--- config.mk ---
export PLATFORM = ihp-sg13g2
export DESIGN_NAME = down_counter_timer
export DESIGN_NICKNAME = d
export VERILOG_FILES = /design/src/rtl/down_counter_timer_pkg.sv /design/src/rtl/down_counter_timer.sv
export SDC_FILE = /design/constraint.sdc
export NUM_CORES = 1
export LEC_CHECK = 0
export ABC_AREA = 1
export BUFFER_PORTS_ARGS = -buffer_cell sg13g2_buf_2
export CAP_MARGIN = 15
export CORE_AREA = 35 35 98 101
export CTS_CLUSTER_DIAMETER = 200
export CTS_CLUSTER_SIZE = 6
export DETAILED_ROUTE_END_ITERATION = 10
export DIE_AREA = 0 0 133 136
export GPL_ROUTABILITY_DRIVEN = 0
export MAX_ROUTING_LAYER = Metal4
export PLACE_DENSITY_LB_ADDON = 0.2
export SYNTH_ARGS = -nofsm -noshare
export SYNTH_HDL_FRONTEND = slang
export SYNTH_SLANG_ARGS = --single-unit
--- constraint.sdc ---
create_clock -name clk -period 0.9 [get_ports clk]
set_input_delay 0.18 -clock clk [delete_from_list [all_inputs] [get_ports clk]]
set_output_delay 0.18 -clock clk [all_outputs]
set_load 0.03 [all_outputs]
--- src/rtl/down_counter_timer_pkg.sv ---
// Shared types and constants for the loadable down-counting timer.
package down_counter_timer_pkg;

  localparam int DCT_DEFAULT_WIDTH = 3;

  typedef enum logic {
    ST_IDLE = 1'b0,
    ST_RUN  = 1'b1
  } dct_state_e;

endpackage

--- src/rtl/down_counter_timer.sv ---
// Loadable down-counting timer with valid/ready start and single-cycle done pulse.
// Define DOWN_COUNTER_TIMER_RELOAD_EN for periodic (auto-reload) operation.
module down_counter_timer
  import down_counter_timer_pkg::*;
#(
  parameter int WIDTH = DCT_DEFAULT_WIDTH
) (
  input  logic             clk,
  input  logic             rst_n,
  input  logic             start_valid,
  output logic             start_ready,
  input  logic [WIDTH-1:0] load_value,
  input  logic             en,
  input  logic             abort,
  output logic [WIDTH-1:0] count,
  output logic             busy,
  output logic             done
);

  dct_state_e       r_state;
  dct_state_e       w_state_nxt;
  logic [WIDTH-1:0] r_count;
  logic [WIDTH-1:0] w_count_nxt;
  logic             r_done;
  logic             w_done_nxt;
  logic             w_start_ready;
`ifdef DOWN_COUNTER_TIMER_RELOAD_EN
  logic [WIDTH-1:0] r_reload_q;
  logic [WIDTH-1:0] w_reload_nxt;
`endif

  // abort in IDLE blocks acceptance without otherwise touching state
  assign w_start_ready = (r_state == ST_IDLE) && !abort;

  always_ff @(posedge clk or negedge rst_n) begin
    if (!rst_n) begin
      r_state <= ST_IDLE;
      r_count <= '0;
      r_done  <= 1'b0;
`ifdef DOWN_COUNTER_TIMER_RELOAD_EN
      r_reload_q <= '0;
`endif
    end else begin
      r_state <= w_state_nxt;
      r_count <= w_count_nxt;
      r_done  <= w_done_nxt;
`ifdef DOWN_COUNTER_TIMER_RELOAD_EN
      r_reload_q <= w_reload_nxt;
`endif
    end
  end

  always_comb begin
    w_state_nxt = r_state;
    w_count_nxt = r_count;
    w_done_nxt  = 1'b0;
`ifdef DOWN_COUNTER_TIMER_RELOAD_EN
    w_reload_nxt = r_reload_q;
`endif
    case (r_state)
      ST_IDLE: begin
        if (start_valid && w_start_ready) begin
          w_state_nxt = ST_RUN;
          w_count_nxt = load_value;
`ifdef DOWN_COUNTER_TIMER_RELOAD_EN
          w_reload_nxt = load_value;
`endif
        end
      end
      ST_RUN: begin
        // abort takes priority over a terminal count on the same edge
        if (abort) begin
          w_state_nxt = ST_IDLE;
          w_count_nxt = '0;
        end else if (en) begin
          if (r_count == '0) begin
            w_done_nxt = 1'b1;
`ifdef DOWN_COUNTER_TIMER_RELOAD_EN
            w_count_nxt = r_reload_q;
`else
            w_state_nxt = ST_IDLE;
`endif
          end else begin
            w_count_nxt = r_count - WIDTH'(1);
          end
        end
      end
      default: begin
        w_state_nxt = ST_IDLE;
        w_count_nxt = '0;
      end
    endcase
  end

  assign start_ready = w_start_ready;
  assign count       = r_count;
  assign busy        = (r_state == ST_RUN);
  assign done        = r_done;

endmodule

# Yosys cells after proc, flatten, opt, wreduce, memory -nomap -nowiden
# Cells that the tools add are included.
dict set report classes {
  mux 14
  addsub 1
  bitwise 1
  reduce_logical 5
  n_eq_ne 3
}
# op count
set op_table {}
lappend op_table {{$mux 3} 4}
lappend op_table {{$mux 1} 8}
lappend op_table {{$ne 3x3->1 const B} 2}
lappend op_table {{$pmux 3 s2} 1}
lappend op_table {{$logic_not 3->1} 1}
lappend op_table {{$reduce_and 3->1} 1}
lappend op_table {{$sub 3x1->3 const B} 1}
lappend op_table {{$logic_and 1x1->1} 2}
lappend op_table {{$ne 2x1->1 const B} 1}
lappend op_table {{$pmux 1 s2} 1}
lappend op_table {{$logic_not 1->1} 1}
lappend op_table {{$not 1->1} 1}
dict set report word_totals {
  ff_bits 5
  input_bits 8
  wordCells 27
}

# Depth between registers and ports, before layout
# Gate-level depths: netlist of the first run.
dict set report depth {
  depth_word 5
  mapped_depth 8
  mapped_depth_nobuf 8
}

# Worst setup path before layout of the first run
# OpenSTA, ideal clock, no wires.
dict set report synth_timing {
  path_type {register to register}
  start {register r_state (netlist: busy)}
  end {register r_count[0] (netlist: count[0])}
  path_buffers 0
  stages_incl_launch_ff 6
  path_slack_ps -36
  arrival_time_ps 818
  synth_period_minus_slack_ps 936
  required_ps 781
  path_cell_list {dfrbpq_1 -> nor2_1 -> nand2_2 -> nand2_2 -> nand2_1 -> nand2_1}
}
dict set report synth_via {
  elab_chain_cells 5
  elab_cells_between_ends 8
}
# element line_no
set synth_lines {}
lappend synth_lines {{start: declaration} down_counter_timer.sv:20} ;# dct_state_e r_state;
lappend synth_lines {{start signal: assignment} down_counter_timer.sv:44} ;# r_state <= w_state_nxt;
lappend synth_lines {{$not 1->1} n/a}
lappend synth_lines {{$logic_and 1x1->1} down_counter_timer.sv:33} ;# assign w_start_ready = (r_state == ST_IDLE) && !abort;
lappend synth_lines {{named net start_ready} down_counter_timer.sv:11} ;# output logic start_ready,
lappend synth_lines {{$logic_and 1x1->1} down_counter_timer.sv:62} ;# if (start_valid && w_start_ready) begin
lappend synth_lines {{$ne 2x1->1 (no line)} n/a}
lappend synth_lines {{$reduce_and 3->1 (no line)} n/a}
lappend synth_lines {{end signal: assignment} down_counter_timer.sv:45} ;# r_count <= w_count_nxt;
lappend synth_lines {{end: declaration} down_counter_timer.sv:22} ;# logic [WIDTH-1:0] r_count;
# The timed path passes the listed nets, and every way through them passes these cells.
# A chain may end at the register's enable or synchronous reset.

# Final worst setup path of the first run
dict set report layout_timing {
  start {register r_state (netlist: busy)}
  end {output start_ready}
}
dict set report layout_via {
  elab_chain_cells 2
}
# element line_no
set layout_lines {}
lappend layout_lines {{$not 1->1} n/a}
lappend layout_lines {{$logic_and 1x1->1} down_counter_timer.sv:33}
lappend layout_lines {{end: declaration} down_counter_timer.sv:11}
# No other way between the ends.

==> results of run 1 <==
==> logic make-up after synthesis <==
kind of cell	after synthesis
buffers and inverters	6
AOI/OAI and AO/OA	5
DFF	5
and+or+nand+nor	23
xor gates and xnor gates	1
==> area by class of cell <==
class / instances / share of cell area [%]
clock buffer: 3 / 3.788
clock inverter: 1 / 0.7576
inverter: 6 / 4.545
multi-input combinational: 29 / 37.37
sequential: 5 / 34.09
timing repair buffer: 16 / 19.44
==> worst max-delay path: cells and delay by family, from the launching register on <==
| family | cells | cell delay, ns |
|---|---|---|
| flops | 1 | 0.18 |
| buf+inv | 2 | 0.25 |
| simple gates | 1 | 0.09 |
==> cell usage in the layout (no fill, tap or decap) <==
cell	count
nor2b_1	1
inv_1	7
nand2_1	9
nand3_1	3
o21ai_1	5
buf_1	3
nand2_2	6
nor2_2	3
and2_1	1
dfrbpq_1	5
buf_2	16
xnor2_1	1
==> worst max path at each step <==
| stage | from | slack (ns) | end | cells past startpoint |
|---|---|---|---|---|
| 3_3_place_gp | count[0] | 0.13 | count[2] | 8 |
| 2_1_floorplan | busy | 0.09 | count[2] | 6 |
| 6_report | busy | 0.06 | start_ready | 3 |
| 3_5_place_dp | count[1] | 0.12 | count[1] | 8 |
| 4_1_cts | busy | 0.05 | start_ready | 3 |
| 5_1_grt | busy | 0.004 | start_ready | 3 |
==> registers in the layout (all words and copies together), names as in the netlist <==
signal and cells:
busy 1, count 3, done 1
==> routing by layer <==
layer / track usage (%) / wire [microns]
Metal4: 0 / 1
Metal2: 3.169 / 792
Metal5: - / 0
Metal3: 2.091 / 690
==> power groups by stage <==
stage | logic, mW | registers (mW) | clock network, mW
after floorplan | 0.139 | 0.481 | 0
after global placement | 0.333 | 0.416 | 0
after detailed placement | 0.336 | 0.418 | 0
after CTS | 0.336 | 0.415 | 0.125
after global routing | 0.363 | 0.420 | 0.140
final | 0.327 | 0.414 | 0.125
==> per-stage QoR <==
step	util (%)	setup WS (ns)	area (sq um)	hold WS, ns	power (mW)
after floorplan	-	0.08877	546.1	0.2770	0.6198
after global placement	18.03	0.1268	685.8	0.3545	0.7496
after detailed placement	18.03	0.1169	685.8	0.3567	0.7538
after CTS	18.89	0.05383	718.5	0.2462	0.8765
after global routing	18.89	0.004149	718.5	0.2442	0.9232
final	18.89	0.06441	718.5	0.2424	0.8655
==> metrics.txt, run 1 <==
ys flop type dfrbpq_1; PwrDens 1205 nW/um^2; Seq/Total Area, Yosys 45.15%; largest net degree at the start of global routing 6; Well Taps 0; CP max FO 4; # DRC 0; HP Class input pin to async pin; Layout fillers 285; Yosys reg bits 5; Clock Sink Count 5; CTS tree done; Total GRT Usage 1.784%; setup TNS 0 ns; Via-to-Cell Ratio 4.733; antenna cells 0; via count 284; Non-Filler Instances 60; most common cell in the synthesized netlist nand2_1; Net Sw Frac 34.08%; Worst setup SP type register; Max IR drop VDD 1.378 mV; Inst Count DP 56; worst flop-to-flop path startpoint count[0]; yosys warns 1; grt ovf 0; Syn Inst Count 40; first-pass GRT wire length 2239 microns; share of layout cells above drive strength 1 41.67%; clock network power share 14.4%; Core ar. 3803 sq um; Worst Reg-to-Reg Cells 8; Leak 194.3 nW; r2r setup slk 0.12 ns; XOR/XNOR Fraction of Synth Area 2.676%; Least-Margin Pin Slew 0.1113 ns; cts repair resizes 0; Net Count, Synth 48; die area 18090 sq um; Iter 0 DRT Violations 14; die width 133 microns; Logic pwr share 37.8%; crit end category output port; IO buf count 13; mean post-synth cell area 13.56 sq um; Final Critical Period 0.8356 ns; Post-synth top cells nand2_1 (9), inv_1 (6), nand2_2 (6), dfrbpq_1 (5), o21ai_1 (5); CTS Hold Bufs 0; area leader, netlist dfrbpq_1; largest family of logic cells by synthesized area simple AND/OR/NAND/NOR gates; Area contributors post-synth dfrbpq_1 (45%), nand2_1 (12%), nand2_2 (12%), o21ai_1 (8.4%), inv_1 (6.0%); compound-gate portion of the synthesized area 8.361%; crit-path cells buf_1 -> nor2_2 -> buf_2; max-slew violations 0; NumNets Final 69; crit path kind register to output port; synth-to-layout area growth 32.44%; HPWL after DPL 1311 microns; average wire per cell in the routed design 24.75 microns; final setup fails 0; max-cap violations 0; max-fanout violation count 0; final WL 1485 microns; Post-Syn Area 542.5 sq um; Max stage delay cell, worst path dfrbpq_1; P_int 0.5704 mW; fmax 1.197 GHz; Slew headroom 95.56%; CTS Buffer Depth 2; vias in the first global route 317; area of the multi-input gates 268.5 sq um; Seq pwr share 47.9%; Detail Route Antenna Nets 0; RSZ-0062 raised after global routing false; Unique masters post-synth 11; Detailed Routing Iterations Pass 1 2; Ports 14; sequential standard cell area 244.9 sq um; final period utilization 92.84%; status complete, no violations; Crit Reg-Reg Endpoint count[2]; Final Hold Vio Count 0; Cell Rows 16; Clock Skew 0.003389 ns; Die Y 136 microns; area fraction in and, or, nand and nor cells after synthesis 37.79%; H-tree depth 1; Worst EP required 0.72 ns; postcts setup bufs 0; Root Buffer buf_2; NetSw 0.2949 mW; Arr. time, crit path 0.66 ns; clock slew at reported path FFs 0.04 ns; antenna violations before repair 0; Starting Density 14.27%; clock buffer count from CTS 3; Max stage delay on crit path 0.18 ns; proportion of netlist area held by the largest area contributor 45.15%; mux cell area share after synthesis 0%; Skew-Pair Late Insertion Delay 0.14 ns
(Power assumes the default switching activity.)
==> run 2: changes to the inputs <==
SETUP_SLACK_MARGIN = 0.15   (was not set)
==> run 2 against run 1 <==
Effect of this change:
- sequential share of layout area down 1.9 points
- fmax up 10%
- critical endpoint is now count[0]
- flip-flop and latch count unchanged
- setup slack better by 0.079 ns
- via count up 7.7%
- first-iteration DRC count up 21%
==> metrics.txt, run 2 (synthesized netlist as in run 1, its figures left out) <==
HPWL after DPL 1273 microns; synth-to-layout area growth 44.48%; die area 18090 sq um; Worst EP required 0.93 ns; PwrDens 1183 nW/um^2; Root Buffer buf_2; Well Taps 0; Hold WS 0.2458 ns; Slew headroom 96.43%; Detail Route Antenna Nets 0; NumNets Final 73; Clock Sink Count 5; Largest register FFs 3; Total GRT Usage 1.646%; Die Y 136 microns; Crit Reg-Reg Endpoint count[0]; CTS Hold Bufs 0; most frequent cells in the layout buf_2 (15), nand2_1 (9), nand2_2 (6), buf_1 (6); Cell Rows 16; setup TNS 0 ns; max-fanout violation count 0; CP max FO 4; Detailed Routing Iterations Pass 1 4; first-pass GRT wire length 2217 microns; Worst setup SP type register; Metal4 wire length 2 microns; fmax 1.322 GHz; Least-Margin Pin Slew 0.08940 ns; die width 133 microns; Max IR drop VDD 2.597 mV; post-route Metal2 wirelength 654 microns; final period utilization 84.03%; status complete, no violations; Skew-Pair Late Insertion Delay 0.14 ns; CTS Buffer Depth 2; CTS tree done; Metal3 WL 877 microns; via count 306; largest net degree at the start of global routing 6; Setup crit end count[0]; max-cap violations 0; vias in the first global route 348; Iter 0 DRT Violations 17; clock slew at reported path FFs 0.03 ns; Core ar. 3803 sq um; Final Hold Vio Count 0; # DRC 0; r2r setup slk 0.14 ns; HP Class input pin to register; Final Critical Period 0.7562 ns; Setup crit start count[0]; share of layout cells above drive strength 1 51.56%; antenna cells 0; crit end category register; antenna violations before repair 0; Starting Density 14.27%; worst flop-to-flop path startpoint count[0]; Finished Core Util 20.61%; crit path kind register to register; average wire per cell in the routed design 23.98 microns; Leak 190.5 nW; final setup fails 0; Clock Skew 0.0002807 ns; Worst Reg-to-Reg Cells 8; Via-to-Cell Ratio 4.781; clock buffer count from CTS 3; IO buf count 13; H-tree depth 1; Ports 14; commonest non-fill, non-tap cell in the layout buf_2; max-slew violations 0; RSZ-0062 raised after global routing true; grt ovf 0; Arr. time, crit path 0.78 ns; final WL 1535 microns
## run 2: cell count changes in the layout (fill, tap and decap cells not counted)
| cell | change |
|---|---|
| dfrbpq_2 | +4 |
| inv_1 | -2 |
| inv_2 | +2 |
| buf_1 | +3 |
| buf_2 | -1 |
| nor2b_2 | +1 |
| dfrbpq_1 | -4 |
| buf_4 | +1 |
| buf_8 | +1 |
| nor2b_1 | -1 |
## run 2: power breakdown
group | internal [mW] | switching, mW | total (mW)
clock | 0.0686 | 0.0530 | 0.122
sequential | 0.395 | 0.0399 | 0.435
combinational | 0.159 | 0.211 | 0.371
total | 0.623 | 0.304 | 0.928
## run 2: what timing repair did
item                                    in CTS  in global routing
pin swaps                                    2                  4
setup buffers                                5                  2
gates cloned                                 0                  0
resized for setup                            1                  5
hold endpoints to repair                     0                  0
endpoints found under the setup margin       3                  7
## run 2: area by class of cell
type | instances | area [sq um]
multi-input combinational | 29 | 272.2
clock inverter | 1 | 5.443
clock buffer | 3 | 27.22
inverter | 6 | 36.29
fill | 289 | 3019
timing repair buffer | 20 | 190.5
sequential | 5 | 252.2
## run 2: worst min-delay path by stage
stage | startpoint | end | slack, ns | cells after the start
floorplan | rst_n | done | 0.28 | 0
global placement | count[0] | count[0] | 0.32 | 2
detailed placement | count[1] | count[1] | 0.32 | 2
CTS | rst_n | count[1] | 0.25 | 1
global route | rst_n | busy | 0.25 | 1
finish | start_valid | busy | 0.25 | 3
## run 2: worst max-delay path: stages, from the launching register on
cell and delay [ns]:
dfrbpq_2 0.19, nor2_2 0.09, nand2_2 0.07, nand2_2 0.04, nand2_2 0.04, nand2_2 0.05
nand2_2 0.07, nand2_1 0.05, nand2_1 0.04
## run 2: metal layers
metal | GRT usage, % | part of all wire [%]
Metal4 | 0 | 0.13
Metal2 | 2.257 | 43
Metal3 | 2.443 | 57
Metal5 | - | 0
## run 2: stage by stage
stage	area, sq um	setup slack (ns)	power, mW	instances
floorplan	553.4	0.1508	0.6334	40
global placement	671.3	0.1051	0.7444	53
detailed placement	671.3	0.1184	0.7407	53
CTS	743.9	0.1337	0.9035	62
global route	783.8	0.07041	0.9875	64
finish	783.8	0.1438	0.9276	64
==> run 3: changes to the inputs <==
clock period = 0.8 ns   (was 0.9 ns; I/O delays follow)
==> run 3 against run 2 <==
Effect of this change:
- clock-buffer cell count is the same
- clock power rose by 16%
- combinational power increased by 88%
- setup slack worse by 0.10 ns
- clock skew is 0.0030 ns higher
- register-to-register slack got worse by 0.10 ns
==> metrics.txt, run 3 (synthesized netlist as in run 1, its figures left out) <==
share of layout cells above drive strength 1 54.41%; RSZ-0062 raised after global routing true; Clock Sink Count 5; setup TNS 0 ns; area of the multi-input gates 272.2 sq um; H-tree depth 1; Slew headroom 96.11%; clock buffer count from CTS 3; average wire per cell in the routed design 23.75 microns; Skew-Pair Late Insertion Delay 0.14 ns; Via-to-Cell Ratio 4.721; Root Buffer buf_2; max-cap violations 0; Total GRT Usage 1.869%; HP Class input pin to async pin; Crit Reg-Reg Endpoint count[1]; grt ovf 0; grt Metal3 use 2.716%; Layout fillers 276; status complete, no violations; crit path kind register to output port; Worst EP required 0.64 ns; HPWL after DPL 1298 microns; final setup fails 0; Hold WS 0.2347 ns; synth-to-layout area growth 83.61%; Ports 14; Detail Route Antenna Nets 0; Worst setup SP type register; Well Taps 0; Detailed Routing Iterations Pass 1 2; CTS Hold Bufs 0; die area 18090 sq um; Final Critical Period 0.7594 ns; Leak 183.7 nW; final period utilization 94.93%; design area 996.1 sq um; NumNets Final 77; Clock Skew 0.003275 ns; most frequent cells in the layout buf_2 (13), nand2_1 (8), nand2_2 (7); CTS Buffer Depth 2; final WL 1615 microns; r2r setup slk 0.04 ns; IO buf count 13; # DRC 0; CTS tree done; Metal2 Track Usage GR 2.637%; Largest register FFs 3; worst flop-to-flop path startpoint count[1]; vias in the first global route 369; Least-Margin Pin Slew 0.09757 ns; antenna cells 0; PwrDens 1340 nW/um^2; largest net degree at the start of global routing 6; Core ar. 3803 sq um; max-fanout violation count 0; Max IR drop VDD 3.038 mV; Die Y 136 microns; antenna violations before repair 0; die width 133 microns; Arr. time, crit path 0.60 ns; clock slew at reported path FFs 0.04 ns; Starting Density 14.27%; busiest layer in global routing Metal3; Worst Reg-to-Reg Cells 8; commonest non-fill, non-tap cell in the layout buf_2; via count 321; Finished Core Util 26.19%; GRT Metal4 Usage 0%; fmax 1.317 GHz; Cell Rows 16; Post-DP Area 685.8 sq um; first-pass GRT wire length 2448 microns; sequential standard cell area 252.2 sq um; Final Power 1.335 mW; CP max FO 3; crit end category output port; max-slew violations 0; Final Hold Vio Count 0; Iter 0 DRT Violations 2
## run 3: cell types whose count changed in the layout (fill, tap and decap cells not counted), sizes merged
cell / delta
buf: +4
## run 3: area by class of cell
type,instances,area share (%)
clock buffer,3,2.732
clock inverter,1,0.5464
inverter,6,3.461
multi-input combinational,29,27.32
sequential,5,25.32
timing repair buffer,24,40.62
## run 3: what timing repair did
| item | in CTS | in global routing |
|---|---|---|
| setup buffers | 8 | 1 |
| pin swaps | 3 | 3 |
| setup endpoints to repair | 8 | 10 |
| resized for setup | 16 | 8 |
## run 3: routing by layer
| metal | vias to the layer above | routed length (microns) |
|---|---|---|
| Metal4 | 0 | 1 |
| Metal1 | 183 | - |
| Metal3 | 2 | 904 |
| Metal2 | 136 | 709 |
| Metal5 | - | 0 |
## run 3: worst max-delay path by stage
stage	to	cells after the start	start
floorplan	count[0]	5	busy
global placement	count[1]	8	count[0]
detailed placement	count[0]	8	count[0]
CTS	start_ready	3	busy
global route	count[1]	8	count[1]
finish	start_ready	3	busy
## run 3: stage by stage
stage          std cells  worst slack [ns]
2_1_floorplan         40           0.05475
3_3_place_gp          55           0.01785
6_report              68           0.04058
5_1_grt               68          -0.01568
4_1_cts               67           0.02293
3_5_place_dp          55           0.02059
## run 3: power breakdown
part | total (mW) | switching (mW) | internal, mW
sequential | 0.494 | 0.0491 | 0.445
clock | 0.142 | 0.0645 | 0.0773
combinational | 0.699 | 0.271 | 0.428
total | 1.34 | 0.385 | 0.950
## run 3: worst max-delay path: stages (launching register included)
cell and delay (ns):
dfrbpq_2 0.20, buf_8 0.08, nor2_2 0.08, buf_8 0.10
